[config.mk]
export PLATFORM = asap7
export DESIGN_NAME = wdt_timer
export DESIGN_NICKNAME = d
export VERILOG_FILES = /design/src/rtl/wdt_pkg.sv /design/src/rtl/wdt_counter.sv /design/src/rtl/wdt_timer.sv
export SDC_FILE = /design/constraint.sdc
export NUM_CORES = 1
export LEC_CHECK = 0
export BUFFER_PORTS_ARGS = -buffer_cell BUFx4_ASAP7_75t_R
export CORE_MARGIN = 3
export CORE_UTILIZATION = 60
export CORNER = BC
export CTS_CLUSTER_SIZE = 14
export DETAILED_ROUTE_END_ITERATION = 6
export HOLD_SLACK_MARGIN = 2.0
export PLACE_DENSITY_LB_ADDON = 0.1
export RECOVER_POWER = 25
export SYNTH_ARGS = -nofsm -noshare
export SYNTH_HDL_FRONTEND = slang
export SYNTH_SLANG_ARGS = --single-unit
[constraint.sdc]
# times in ps, capacitances in fF
create_clock -name clk -period 500 [get_ports clk]
set_input_delay 25 -clock clk [delete_from_list [all_inputs] [get_ports clk]]
set_output_delay 25 -clock clk [all_outputs]
set_load 1 [all_outputs]
[src/rtl/wdt_pkg.sv]
// wdt_pkg: shared definitions for the watchdog timer.
//   wdt_state_t     - FSM state encoding (RESET_REQ only with WDT_RESET_REQ_EN)
//   WDT_WDEN..WDCNT - register addresses on wdt_addr
//   WDT_WTOCNT_RST  - value loaded into the timeout register by reset
package wdt_pkg;

    typedef enum logic [1:0] {
        IDLE      = 2'd0,
        COUNT     = 2'd1,
        TIMEOUT   = 2'd2
`ifdef WDT_RESET_REQ_EN
        ,
        RESET_REQ = 2'd3
`endif
    } wdt_state_t;

    localparam logic [1:0] WDT_WDEN   = 2'd0;
    localparam logic [1:0] WDT_WDLIVE = 2'd1;
    localparam logic [1:0] WDT_WTOCNT = 2'd2;
    localparam logic [1:0] WDT_WDCNT  = 2'd3;

    localparam logic [31:0] WDT_WTOCNT_RST = 32'hFFFF_FFFF;

endpackage

[src/rtl/wdt_counter.sv]
// wdt_counter: CNT_W-bit up-counter with synchronous clear and enable, and an
// equality compare against cmp_val.
//   clk, rst     - clock, asynchronous active-low reset
//   clr          - clear to 0 on next edge (wins over en)
//   en           - increment on next edge
//   cmp_val      - compare value
//   cnt          - current count
//   match        - cnt == cmp_val (combinational)
module wdt_counter #(
    parameter int CNT_W = 32
) (
    input  logic             clk,
    input  logic             rst,
    input  logic             clr,
    input  logic             en,
    input  logic [CNT_W-1:0] cmp_val,
    output logic [CNT_W-1:0] cnt,
    output logic             match
);

    // NOTE: sequential state uses non-blocking assignments so every flop
    // samples the pre-edge values of its neighbours.
    always_ff @(posedge clk or negedge rst) begin
        if (!rst) begin
            cnt <= '0;
        end else if (clr) begin
            cnt <= '0;
        end else if (en) begin
            // Plain modular increment: wrapping to 0 has no side effect.
            cnt <= cnt + CNT_W'(1);
        end
    end

    assign match = (cnt == cmp_val);

endmodule

[src/rtl/wdt_timer.sv]
// wdt_timer: watchdog timer with a 4-entry register window.
//   clk, rst       - clock, asynchronous active-low reset
//   wdt_we         - register write strobe
//   wdt_addr       - 0 WDEN, 1 WDLIVE (kick), 2 WTOCNT, 3 WDCNT (read-only)
//   wdt_wdata      - write data (WDEN/WDLIVE use bit 0)
//   wdt_rdata      - combinational read of wdt_addr
//   WDT_interrupt  - registered level timeout interrupt
//   wdt_rst_req    - registered second-stage reset request
// Build option WDT_RESET_REQ_EN: a second timeout while the interrupt is
// pending enters RESET_REQ and raises wdt_rst_req until rst. Without it the
// counter is held in TIMEOUT and wdt_rst_req is tied low.
module wdt_timer
    import wdt_pkg::*;
#(
    parameter int CNT_W = 32
) (
    input  logic        clk,
    input  logic        rst,
    input  logic        wdt_we,
    input  logic [1:0]  wdt_addr,
    input  logic [31:0] wdt_wdata,
    output logic [31:0] wdt_rdata,
    output logic        WDT_interrupt,
    output logic        wdt_rst_req
);

    wdt_state_t       state;
    logic [CNT_W-1:0] wtocnt;
    logic [CNT_W-1:0] cnt;
    logic             match;
    logic             cnt_clr;
    logic             cnt_en;
    logic             locked;
    logic             wr;
    logic             wden_on;
    logic             wden_off;
    logic             kick;

`ifdef WDT_RESET_REQ_EN
    assign locked = (state == RESET_REQ);
`else
    assign locked = 1'b0;
`endif

    // Once a reset has been requested, software can no longer intervene.
    assign wr       = wdt_we && !locked;
    assign wden_on  = wr && (wdt_addr == WDT_WDEN)   &&  wdt_wdata[0];
    assign wden_off = wr && (wdt_addr == WDT_WDEN)   && !wdt_wdata[0];
    assign kick     = wr && (wdt_addr == WDT_WDLIVE) &&  wdt_wdata[0];

    always_ff @(posedge clk or negedge rst) begin
        if (!rst) begin
            wtocnt <= WDT_WTOCNT_RST[CNT_W-1:0];
        end else if (wr && (wdt_addr == WDT_WTOCNT)) begin
            wtocnt <= wdt_wdata[CNT_W-1:0];
        end
    end

    // Counter control. Any state transition out of COUNT/TIMEOUT clears the
    // count so the next phase starts from 0; a kick on the match cycle clears
    // it before the match can take effect.
    always_comb begin
        // NOTE: defaults first so no path leaves an output unassigned (no latch).
        cnt_clr = 1'b0;
        cnt_en  = 1'b0;
        case (state)
            IDLE:    cnt_clr = 1'b1;
            COUNT: begin
                if (wden_off || kick || match) cnt_clr = 1'b1;
                else                           cnt_en  = 1'b1;
            end
`ifdef WDT_RESET_REQ_EN
            TIMEOUT: begin
                if (wden_off || kick || match) cnt_clr = 1'b1;
                else                           cnt_en  = 1'b1;
            end
            RESET_REQ: ;
`else
            TIMEOUT: cnt_clr = 1'b1;
`endif
            default: cnt_clr = 1'b1;
        endcase
    end

    wdt_counter #(.CNT_W(CNT_W)) u_counter (
        .clk     (clk),
        .rst     (rst),
        .clr     (cnt_clr),
        .en      (cnt_en),
        .cmp_val (wtocnt),
        .cnt     (cnt),
        .match   (match)
    );

`ifdef WDT_RESET_REQ_EN
    logic rst_req_q;
    assign wdt_rst_req = rst_req_q;
`else
    assign wdt_rst_req = 1'b0;
`endif

    always_ff @(posedge clk or negedge rst) begin
        if (!rst) begin
            state         <= IDLE;
            WDT_interrupt <= 1'b0;
`ifdef WDT_RESET_REQ_EN
            rst_req_q     <= 1'b0;
`endif
        end else begin
            case (state)
                IDLE: begin
                    if (wden_on) state <= COUNT;
                end
                COUNT: begin
                    if (wden_off) begin
                        state <= IDLE;
                    end else if (!kick && match) begin
                        state         <= TIMEOUT;
                        WDT_interrupt <= 1'b1;
                    end
                end
                TIMEOUT: begin
                    if (wden_off) begin
                        state         <= IDLE;
                        WDT_interrupt <= 1'b0;
                    end else if (kick) begin
                        state         <= COUNT;
                        WDT_interrupt <= 1'b0;
                    end
`ifdef WDT_RESET_REQ_EN
                    else if (match) begin
                        state     <= RESET_REQ;
                        rst_req_q <= 1'b1;
                    end
`endif
                end
`ifdef WDT_RESET_REQ_EN
                RESET_REQ: ;
`endif
                default: begin
                    state         <= IDLE;
                    WDT_interrupt <= 1'b0;
                end
            endcase
        end
    end

    always_comb begin
        wdt_rdata = 32'd0;
        case (wdt_addr)
            WDT_WDEN:   wdt_rdata = {31'd0, state != IDLE};
            WDT_WDLIVE: wdt_rdata = {31'd0, WDT_interrupt};
            WDT_WTOCNT: wdt_rdata = 32'(wtocnt);
            WDT_WDCNT:  wdt_rdata = 32'(cnt);
            default:    wdt_rdata = 32'd0;
        endcase
    end

endmodule

* Yosys cells after proc, flatten, opt, wreduce, memory -nomap -nowiden
Index checks and enable logic that the tools add are counted.
** Word-level totals
- Word-level logic and storage cells :: 52
- Bits of input ports :: 37
- Output and inout bits :: 34
- Register bits after elaboration :: 67
** Cells by class
- Muxes and demuxes :: 18
- Bitwise logic cells :: 1
- $add $sub $neg :: 1
- Reduce and logical (&&, ||, !) cells :: 17
- Equal/unequal tests :: 11
** Operators with widths (count)
- 32-bit case mux with 4 select lines :: 1
- 32-bit 2-to-1 mux :: 2
- 32-bit by 1-bit adder with 32-bit output (second input constant) :: 1
- 32-bit equality test :: 1
- 2-bit 2-to-1 mux :: 5
- 1-bit 2-to-1 mux :: 8
- 1-bit logical AND :: 7
- 2-bit equality test (second input constant) :: 3
- 2-bit != test (second input constant) :: 3
- 3-bit != test (second input constant) :: 2
- 2-bit case mux with 3 select lines :: 1
- 2-bit by 1-bit equality test with 1-bit output (second input constant) :: 2
- 2-bit logical NOT :: 2
- 4-bit AND reduction :: 1
- 2-bit nonzero test :: 2
- 1-bit case mux with 3 select lines :: 1
- 3-bit AND reduction :: 1
- 1-bit logical NOT :: 2
- 1-bit logical OR :: 2
- 1-bit NOT :: 1

* Longest topological paths before layout
Gate-level depths: netlist (run 1).
- Word-level depth :: 9
- Depth in mapped cells :: 7
- Gate-level depth less buffers :: 5

* Hierarchy
A second synthesis (run 1) with hierarchy kept.
** Second synthesis, totals
- Cell total of the unflattened synthesis :: 503
- Area total of the unflattened synthesis :: 67.258 um^2
** By module, submodules not included
- wdt_counter :: cells an instance 259, area an instance 35.211 um^2, times used 1, seq. area each 12.131 um^2
- wdt_timer :: cells an instance 244, area an instance 32.047 um^2, times used 1, seq. area each 13.268 um^2

* Least setup slack after synthesis (run 1)
OpenSTA, ideal clock, no wires.
- Path kind :: reg2reg
- Start point :: reg u_counter.cnt[1]
- End point :: reg u_counter.cnt[29]
- Cell stages (with the launch flop) :: 8
- Data required time :: 485.1 ps
- Path buffers :: 2
- Setup time :: 14.9 ps
- Arrival time :: 221.2 ps
- Path slack :: 264.0 ps
- Period minus slack after synthesis :: 236.0 ps
- Cells stage by stage :: DFFASRHQNx1 > BUFx6f > OR5x2 > OR3x1 > BUFx6f > OR3x2 > XOR2x2 > AND3x1
** Between the ends
- Cells in the longest elaborated chain, start to end :: 5
- Elaborated cells between the ends (all ways) :: 10
- Those cells by class :: add/sub (1); eq/ne (1); mux (6); reduce/logical (2)
** Ends and longest elaborated chain
- from (decl) :: line wdt_counter.sv:17 : output logic [CNT_W-1:0] cnt,
- from (signal assigned) :: line wdt_counter.sv:30 : cnt <= cnt + CNT_W'(1);
- branches (longest 5 deep; another with 32-bit by 1-bit adder with 32-bit output)
Several ways; the timed one is not identified. The select of a mux whose other input is x is not followed.
A chain may end at the register's enable or synchronous reset.

* Worst setup path after layout (run 1)
- Start point :: reg u_counter.cnt[2]
- End point :: reg u_counter.cnt[29]
Same word-level chain as after synthesis.

==> impl_results.md, run 1 <==
- Area contributors post-synth: DFFASRHQNx1, XOR2x2, OA211x2
- Synth Warn #: 1
- Worst setup margin: between 200 and 250 ps
- Dpl ws: approximately 230 ps
- Synth area leader: DFFASRHQNx1
- Worst Path Max Fanout: 11
- Via count: around 4,300
- Worst hold path stage count: 3
- IO Count: 71
- Post-Syn Instances: ~440
- Worst Path Arrival: between 200 and 300 ps
- Core area: 98.2 um^2
- Clk sinks: 67
- Routed Antenna Nets: 0
- Slowest stage cell on the critical path: DFFASRHQNx1
- Post_cts resized: 0
- Critical Path RT: 532 ps
- Slowest stage delay, CP: 61 ps
- Vias/cell: 6.95
- Synth Flop Type: DFFASRHQNx1
- Min cycle time layout: 264 ps
- Post-synthesis sequential element count: 67
- VDD IR max: around 2300 uV
- Fin. max-slew vios: 0
- Die ar.: approximately 260 um^2
- Hold Violations, Final: 0
- Post-DP HPWL: ~980 um
- DRC Markers: 0
- Initial core utilization: 62.8%
- Placed insts: 608
- Post-CTS Hold Buffers: 1
- Crit end category: flip-flop
- Least-Margin Pin Slew: 280 ps
- Tot GR Track Use: 6.11%
- Max H-tree Level: 3
- Setup violators final: 0
- Largest net degree at the start of global routing: 70
- Startpoint Class: flip-flop
- PwrDens: between 6000 and 7000 nW/um^2
- Syn Std Cell Area: 61.7 um^2
- P&R area growth vs syn: 17.6%
- Synth cell count leaders: DFFASRHQNx1, XOR2x2, NAND2x1
- PortBufs: between 60 and 70
- Cells along the critical path: OR5x2 > OR3x1 > OR3x2 > XOR2x2 > AND3x1
- Global-route wire length before repair: between 2 and 2.5 mm
- Unique masters post-synth: 32
- Worst Clk Skew: 4.88 ps
- Synth async-reset ratio: 100%
- Detailed Routing Iterations Pass 1: 4
- Root Buffer: BUFx2
- Worst relative slew slack: between 10% and 20%
- Outcome: complete, no violations
- Die Y: ~16 um
- Hold Crit Class: in2reg
- Die W: about 16 um
- Share of layout cells above drive strength 1: about 41%
- Worst-Skew Late Latency: 47 ps
- Max-Cap Viols: 0
- Setup TNS: 0 ps
- Antenna cells: 0
- Number of DRC markers in iteration 0: 117
- Reg2reg path depth: 5
- Unrepaired setup endpoints after global routing: no
- Tcrit/Tclk final: between 50% and 60%
- Fin nets: between 500 and 600
- CTS tree: done
- Syn Area/Cell: 0.141 um^2
- Vias in the first global route: 4,091
- Post-CTS Setup Repair Bufs: 0
- Top-area cell type share of the netlist area: roughly two fifths
- Rows: 36
- Count leader, synth: DFFASRHQNx1
- WS Path Type: reg2reg
- Clock transition at path regs: approximately 27 ps
- Final wirelength: 1.32 mm
- DR WL/cell: 2.11 um
- Non-filler cells in the finished layout: 626
- Gp weighted congestion: 0.558
- Sequential area share after synthesis: a little over 40%
- TritonCTS Buffers: 9
- Gr ovfl total: 0
- FILL cells: 538
- Clock Tree Buf Depth: 2
- Lkg Pwr: 38.3 nW
- Fmax: 3.79 GHz
layout by cell type, fill, tap and decap left out:
cell type | netlist | routed
OR3x2 | 4 | 4
AND4x1 | 19 | 19
OR5x2 | 1 | 1
XNOR2x2 | 1 | 1
XOR2x2 | 42 | 42
OAI22x1 | 1 | 1
OR3x1 | 12 | 12
TIELOx1 | 1 | 1
AO221x1 | 1 | 1
OR2x4 | 3 | 3
OR2x2 | 13 | 13
TIEHIx1 | 1 | 67
AOI21x1 | 2 | 2
OR4x2 | 1 | 1
AND2x2 | 34 | 34
OA211x2 | 33 | 33
OAI21x1 | 16 | 16
AND4x2 | 4 | 4
INVx1 | 37 | 37
OR5x1 | 3 | 3
DFFASRHQNx1 | 67 | 67
OA21x2 | 3 | 3
NAND2x1 | 41 | 41
BUFx2 | 29 | 12
OR3x4 | 1 | 1
BUFx4 | 0 | 68
OA31x2 | 1 | 1
OR4x1 | 14 | 14
INVx3 | 0 | 3
AND3x1 | 14 | 14
BUFx8 | 0 | 3
BUFx12 | 0 | 1
AO21x1 | 31 | 31
flip-flops by register name, indices dropped and copies added (netlist names):
name           count
u_counter.cnt     32
state              2
wtocnt            32
WDT_interrupt      1
kinds of logic (layout without fill, tap and decap cells):
family / count (synthesis) / count (layout) / share of synthesized area, %
and+or+nand+nor: 164 / 164 / 24.8
AOI/OAI and AO/OA: 88 / 88 / 15.4
buffers and inverters: 72 / 124 / 7.33
DFF: 67 / 67 / 41.2
xor gates and xnor gates: 43 / 43 / 11.2
other: 2 / 68 / 0.142
critical path: cells and delay by family, from the launching register on:
| kind | cells | cell delay, ps |
|---|---|---|
| xor gates and xnor gates | 1 | 28 |
| and+or+nand+nor | 4 | 157 |
| DFF | 1 | 61 |
area by class of cell:
class,count,area [um^2],share of cell area (%)
clock buffers,13,1.41,1.95
repair buffers,71,7.16,9.87
flip-flops and latches,67,25.4,35.0
multi-input cells,295,31.7,43.6
tie cells,68,2.97,4.10
well taps,72,2.10,2.89
inverters,37,1.62,2.23
clock inverters,3,0.219,0.301
report_power, final:
group	internal [mW]	leakage [nW]	switching, mW
registers	0.165	7.16	0.0225
logic	0.0885	30.0	0.0739
clock network	0.0674	1.22	0.0751
per-stage QoR:
stage	power (mW)	utilization (%)	hold slack (ps)	cell area, um^2
CTS	0.493	73.9	4.32	72.5
floorplan	0.322	-	-0.792	64.6
global placement	0.352	72.1	38.9	70.8
detailed placement	0.353	72.1	39.3	70.8
finish	0.493	73.9	4.68	72.6
global route	0.507	73.9	2.61	72.6
metal layers:
| metal | vias up | part of all wire [%] | routed length, um | global-route usage (%) |
|---|---|---|---|---|
| M7 | - | 0 | 0 | 0 |
| M6 | 0 | 0 | 0 | 0 |
| M5 | 0 | 5.1 | 68 | 2.27 |
| M4 | 53 | 12 | 160 | 2.74 |
| M3 | 270 | 49 | 648 | 12.3 |
| M2 | 2387 | 34 | 446 | 12.4 |
| M1 | 1639 | - | - | - |
path summary, 6_finish.rpt:
| path | slack (ps) | to | startpoint |
|---|---|---|---|
| hold / removal | 5 | wtocnt[27] | wdt_wdata[27] |
| setup reg to reg | 236 | u_counter.cnt[29] | u_counter.cnt[2] |
| hold reg to reg | 41 | WDT_interrupt | WDT_interrupt |
| min in group asynchronous | 45 | u_counter.cnt[17] | rst |
| setup / recovery | 236 | u_counter.cnt[29] | u_counter.cnt[2] |
| max in group asynchronous | 351 | wtocnt[10] | rst |
Note: power is estimated with default switching activity, not from simulation.
==> run 2: changes to the inputs <==
--- a/config.mk
+++ b/config.mk
@@ -7,7 +7,7 @@
 export LEC_CHECK = 0
 export BUFFER_PORTS_ARGS = -buffer_cell BUFx4_ASAP7_75t_R
 export CORE_MARGIN = 3
-export CORE_UTILIZATION = 60
+export CORE_UTILIZATION = 58
 export CORNER = BC
 export CTS_CLUSTER_SIZE = 14
 export DETAILED_ROUTE_END_ITERATION = 6
==> constraint.sdc (replaced) <==
# times in ps, capacitances in fF
create_clock -name clk -period 270 [get_ports clk]
set_input_delay 13.5 -clock clk [delete_from_list [all_inputs] [get_ports clk]]
set_output_delay 13.5 -clock clk [all_outputs]
set_load 1 [all_outputs]
==> run 2 against run 1 <==
  * Routed wire length up 7.0%
  * Non-clock buffer count up 58
  * Worst hold slack better by 0.53 ps
  * Largest cell class unchanged
  * Critical path depth unchanged
  * Clock power up 100%
  * Clock skew down 0.81 ps
  * Sequential power up 79%
  * Die area up 2.2%
  * Largest power group unchanged
==> impl_results.md, run 2 (synthesized netlist as in run 1, its figures left out) <==
- Reg power frac: 35.0% (-3.1 points)
- Gp weighted congestion: 0.594 (+6.4%)
- Max H-tree Level: 3 (unchanged)
- Crit end category: flip-flop
- Gr ovfl total: 0 (unchanged)
- Startpoint Class: flip-flop
- Final Power: 959 uW (+95%)
- Core area: 102 um^2 (+4.4%)
- IO Count: 71 (unchanged)
- Die Y: 16.3 um (+1.1%)
- Die W: 16.3 um (+1.1%)
- Routed length on M2: 450 um (+0.90%)
- DRC Markers: 0 (unchanged)
- Slowest stage cell on the critical path: OR5x2
- Max-Cap Viols: 0 (unchanged)
- Least-Margin Pin Slew: 273 ps (-6.80 ps)
- Placed insts: 623 (+2.5%)
- Worst setup margin: 25.4 ps (-211 ps)
- WL M4: 174 um (+8.8%)
- Placed Area: 72.0 um^2 (+1.7%)
- VDD IR max: 5330 uV (+130%)
- Psw: 324 uW (+89%)
- Largest regs: u_counter.cnt (32), wtocnt (32), state (2)
- CTS tree: done
- Outcome: complete, no violations
- Vias/cell: 6.86 (-1.3%)
- Largest net degree at the start of global routing: 68 (-2.9%)
- Number of DRC markers in iteration 0: 121 (+3.4%)
- Tcrit/Tclk final: 90.6% (+38 points)
- Die ar.: 266 um^2 (+2.2%)
- Fin nets: 644 (+9.9%)
- Hold Crit Class: in2reg
- Combinational Power Share: 35.0% (+2.0 points)
- Fin. max-slew vios: 0 (unchanged)
- Lkg Pwr: 42.2 nW (+10%)
- Tot GR Track Use: 6.39% (+0.28 points)
- Antenna cells: 0 (unchanged)
- Finished Cell Area: 77.2 um^2 (+6.4%)
- Min cycle time layout: 245 ps (-19.5 ps)
- PortBufs: 69 (unchanged)
- Clock share of power: 30.0% (+1.1 points)
- Setup TNS: 0 ps (unchanged)
- WS Path Type: reg2reg
- P&R area growth vs syn: 25.2%
- CP top delay family: simple AND/OR/NAND/NOR gates
- Routed Antenna Nets: 0 (unchanged)
- Worst Clk Skew: 4.07 ps (-0.810 ps)
- Non-filler cells in the finished layout: 686 (+9.6%)
- Setup violators final: 0 (unchanged)
- Root Buffer: BUFx2
- Critical Path RT: 304 ps (-228 ps)
- Unrepaired setup endpoints after global routing: no
- Post-DP HPWL: 1.02 mm (+4.3%)
- TritonCTS Buffers: 9 (unchanged)
- Final Util: 75.3% (+1.4 points)
- Slowest stage delay, CP: 50 ps (-12 ps)
- Rows: 37 (+2.8%)
- Worst Path Buf+Inv: 0 (unchanged)
- Clock transition at path regs: 26 ps (about the same)
- Worst Path Arrival: 278 ps (-18 ps)
- PwrDens: 12,400 nW/um^2 (+83%)
- Area occupied by multi-input gates: 31.7 um^2 (unchanged)
- Commonest cells after routing, fill and taps aside: BUFx4, DFFASRHQNx1, TIEHIx1
- Vias in the first global route: 4,351 (+6.4%)
- M3 WL post-DR: 705 um (+8.8%)
- Hold Violations, Final: 0 (unchanged)
- Detailed Routing Iterations Pass 1: 4 (unchanged)
- Cells along the critical path: OR5x2 > OR3x1 > OR3x2 > XOR2x2 > AND3x1
- Global-route wire length before repair: 2.20 mm (+5.2%)
- Worst-Skew Late Latency: 47 ps (about the same)
- Clk sinks: 67 (unchanged)
- Worst relative slew slack: 14.6% (+2.1 points)
- Dpl ws: 33.1 ps (-192 ps)
- Leading cell type in the layout, fill and taps excluded: BUFx4
- Register area: 25.4 um^2 (unchanged)
- Initial core utilization: 60.2% (-2.7 points)
- FILL cells: 534 (-0.74%)
- Worst Path Max Fanout: 11 (unchanged)
- DR WL/cell: 2.06 um (-2.4%)
- Via count: 4,704 (+8.2%)
- Internal Pwr Total: 635 uW (+98%)
- Sw frac: 33.8% (-1.1 points)
- Post-CTS Setup Repair Bufs: 0 (unchanged)
- Share of layout cells above drive strength 1: 46.7% (+5.6 points)
- Final wirelength: 1.42 mm (+7.0%)
- Hold slack: 5.21 ps (+0.528 ps)
- Clock Tree Buf Depth: 2 (unchanged)
- Post_cts resized: 0 (unchanged)
- Fmax: 4.09 GHz (+8.0%)
## run 2: cell count changes in the layout (fill, tap and decap cells not counted)
cell	change
BUFx3	+13
BUFx12	+1
BUFx2	+45
INVx4	+1
INVx3	-2
## run 2: repair_timing
action                                 4_1_cts  5_1_grt
endpoints found under the hold margin       68       19
hold buffers                                34       13
setup endpoints to repair                    0        0
## run 2: final cells by class
class	count	area share [%]
timing repair buffer	129	15.0
clock inverter	2	0.208
clock buffer	14	2.13
multi-input combinational	295	41.0
sequential	67	32.9
inverter	37	2.10
tie	68	3.85
tap	74	2.80
## run 2: tightest hold or removal path: stages
cell and delay (ps):
BUFx2 10, BUFx4 17, AND2x2 14, AO21x1 12
## run 2: metal layers
metal,global-route usage (%),part of all wire [%],vias to the layer above
M1,-,-,1755
M7,0,0,-
M3,12.5,50,329
M5,3.20,5.9,0
M6,0,0,0
M2,12.9,32,2561
M4,2.65,12,59
## run 2: power groups by stage
stage	Clock (mW)	Combinational [mW]	Sequential, mW
2_1_floorplan	0	0.256	0.340
3_3_place_gp	0	0.318	0.343
3_5_place_dp	0	0.321	0.343
4_1_cts	0.288	0.332	0.335
5_1_grt	0.300	0.352	0.338
6_report	0.288	0.335	0.336
## run 2: path summary, 6_finish.rpt
path                                      to        startpoint  cells past startpoint  slack [ps]
min                                wtocnt[8]      wdt_wdata[8]                      4           5
min reg2reg                    WDT_interrupt     WDT_interrupt                      1          40
max in group asynchronous          wtocnt[1]               rst                      3         126
max                        u_counter.cnt[29]  u_counter.cnt[2]                      5          25
min in group asynchronous  u_counter.cnt[18]               rst                      3          42
max reg2reg                u_counter.cnt[29]  u_counter.cnt[2]                      5          25
==> run 3: changes to the inputs <==
--- a/config.mk
+++ b/config.mk
@@ -7,7 +7,7 @@
 export LEC_CHECK = 0
 export BUFFER_PORTS_ARGS = -buffer_cell BUFx4_ASAP7_75t_R
 export CORE_MARGIN = 3
-export CORE_UTILIZATION = 58
+export CORE_UTILIZATION = 30
 export CORNER = BC
 export CTS_CLUSTER_SIZE = 14
 export DETAILED_ROUTE_END_ITERATION = 6
==> run 3 against run 2 <==
  * Clock skew is 0.61 ps lower
  * Maximum frequency is 0.10% lower
  * First-iteration DRC count shrank 19%
  * Largest power group unchanged
  * Worst setup slack got worse by 0.25 ps
  * Critical path type unchanged
  * Routed wire length is 14% higher
==> impl_results.md, run 3 (synthesized netlist as in run 1, its figures left out) <==
- IO Count: 71 (unchanged)
- Antenna cells: 0 (unchanged)
- Post_cts resized: 0 (unchanged)
- Die Y: 20.3 um (+25%)
- FILL cells: 1,088 (+100%)
- Setup violators final: 0 (unchanged)
- PwrDens: 12,700 nW/um^2 (+2.2%)
- Tot GR Track Use: 4.79% (-1.6 points)
- Max-Cap Viols: 0 (unchanged)
- Placed insts: 658 (+5.6%)
- P&R area growth vs syn: 26.4%
- CTS tree: done
- Clk sinks: 67 (unchanged)
- Global-route wire length before repair: 2.48 mm (+13%)
- Worst hold path stage count: 4 (unchanged)
- Worst relative slew slack: 10.3% (-4.3 points)
- Gp weighted congestion: 0.518 (-13%)
- WS Path Type: reg2reg
- Hold wc startpoint: wdt_wdata[7]
- Tcrit/Tclk final: 90.7% (+0.091 points)
- Register area: 25.4 um^2 (unchanged)
- Post-CTS Hold Buffers: 34 (unchanged)
- Post-CTS Setup Repair Bufs: 0 (unchanged)
- Initial core utilization: 30.7% (-29 points)
- Leading cell type in the layout, fill and taps excluded: BUFx4
- Non-filler cells in the finished layout: 709 (+3.4%)
- Least-Margin Pin Slew: 287 ps (+13.7 ps)
- Outcome: complete, no violations
- TritonCTS Buffers: 9 (unchanged)
- Setup TNS: 0 ps (unchanged)
- Cells along the critical path: OR5x2 > OR3x1 > OR3x2 > XOR2x2 > AND3x1
- Largest net degree at the start of global routing: 68 (unchanged)
- Worst Path Arrival: 278 ps (about the same)
- PortBufs: 69 (unchanged)
- Fmax: 4.08 GHz (-0.10%)
- Slowest stage cell on the critical path: OR5x2
- Clock transition at path regs: 17 ps (-9 ps)
- Crit end category: flip-flop
- Core area: 201 um^2 (+96%)
- Worst Path Max Fanout: 11 (unchanged)
- DRC Markers: 0 (unchanged)
- Detailed Routing Iterations Pass 1: 3 (-1)
- Reg2reg path depth: 5 (unchanged)
- Routed Antenna Nets: 0 (unchanged)
- Vias/cell: 6.49 (-5.4%)
- Min cycle time layout: 245 ps (+0.247 ps)
- VDD IR max: 3310 uV (-38%)
- Final wirelength: 1.62 mm (+14%)
- Via count: 4,601 (-2.2%)
- Largest regs: u_counter.cnt (32), wtocnt (32), state (2)
- Worst reg2reg path endpoint: u_counter.cnt[29]
- Flop-to-flop setup slack: 25 ps (about the same)
- Unrepaired setup endpoints after global routing: no
- Worst Path Buf+Inv: 0 (unchanged)
- Area occupied by multi-input gates: 31.7 um^2 (unchanged)
- Max H-tree Level: 3 (unchanged)
- Worst Hold Path EP: wtocnt[7]
- Root Buffer: BUFx4
- Slowest stage delay, CP: 49 ps (about the same)
- DR WL/cell: 2.28 um (+10%)
- Rows: 52 (+41%)
- Die W: 20.3 um (+25%)
- CP top delay family: simple AND/OR/NAND/NOR gates
- Number of DRC markers in iteration 0: 98 (-19%)
- Critical Path RT: 303 ps (about the same)
- Vias in the first global route: 4,460 (+2.5%)
- Worst Clk Skew: 3.46 ps (-0.605 ps)
- Clock Tree Buf Depth: 2 (unchanged)
- Lkg Pwr: 42.9 nW (+1.7%)
- Share of layout cells above drive strength 1: 46.1% (-0.62 points)
- Hold Crit Class: in2reg
- Fin nets: 637 (-1.1%)
- Gr ovfl total: 0 (unchanged)
- Post-DP HPWL: 1.18 mm (+16%)
- Die ar.: 414 um^2 (+55%)
- Worst-Skew Late Latency: 48 ps (about the same)
- Worst reg2reg path startpoint: u_counter.cnt[1]
- Fin. max-slew vios: 0 (unchanged)
- Hold Violations, Final: 0 (unchanged)
- Commonest cells after routing, fill and taps aside: BUFx4, DFFASRHQNx1, TIEHIx1
- Startpoint Class: flip-flop
-- run 3: cell count changes in the layout (fill, tap and decap cells not counted) --
| cell | delta |
|---|---|
| BUFx2 | -21 |
| BUFx4 | +9 |
| BUFx3 | +3 |
| BUFx6f | +2 |
| BUFx12 | -1 |
| BUFx8 | +1 |
| INVx3 | -1 |
| INVx4 | +1 |
-- run 3: where the power goes --
group | internal (mW) | switching, mW | leakage (nW)
registers | 0.307 | 0.0309 | 7.16
logic | 0.179 | 0.157 | 34.1
clock network | 0.175 | 0.142 | 1.65
total | 0.661 | 0.330 | 42.9
-- run 3: area by class of cell --
type | instances | area share (%)
Clock inverter | 2 | 0.224
Tie cell | 68 | 3.81
Multi-Input combinational cell | 295 | 40.6
Tap cell | 104 | 3.89
Sequential cell | 67 | 32.6
Inverter | 37 | 2.08
Timing Repair Buffer | 122 | 14.4
Clock buffer | 14 | 2.37
-- run 3: metrics by stage --
step	instance area [um^2]	setup slack, ps	power (mW)	utilization [%]	hold slack [ps]
6_report	78.0	25.1	0.991	38.8	5.46
5_1_grt	78.0	17.5	1.03	38.8	2.03
4_1_cts	77.9	25.6	1.00	38.8	2.94
3_5_place_dp	73.4	31.1	0.673	36.5	38.8
3_3_place_gp	73.4	32.2	0.672	36.5	39.2
2_1_floorplan	64.6	34.0	0.595	-	-12.3
-- run 3: per-layer routing --
metal  part of all wire, %  track usage (%)  wire (um)
M3                      49             9.63        795
M6                       0                0          0
M2                      37             9.58        605
M4                     7.6             2.24        123
M5                     5.6             1.93         91
M7                       0                0          0
-- run 3: worst reg2reg max path: cells and delay by family, from the launching register on --
kind                      cells  stage delay [ps]
and+or+nand+nor               4              157
DFF                           1               45
xor gates and xnor gates      1               29
-- run 3: worst max-delay path by stage --
stage                     start                end  slack [ps]  cells after the start
5_1_grt        u_counter.cnt[1]  u_counter.cnt[29]          18                      5
3_3_place_gp   u_counter.cnt[1]  u_counter.cnt[29]          32                      5
6_report       u_counter.cnt[1]  u_counter.cnt[29]          25                      5
3_5_place_dp   u_counter.cnt[1]  u_counter.cnt[29]          31                      5
2_1_floorplan  u_counter.cnt[1]  u_counter.cnt[29]          34                      7
4_1_cts        u_counter.cnt[1]  u_counter.cnt[29]          26                      5
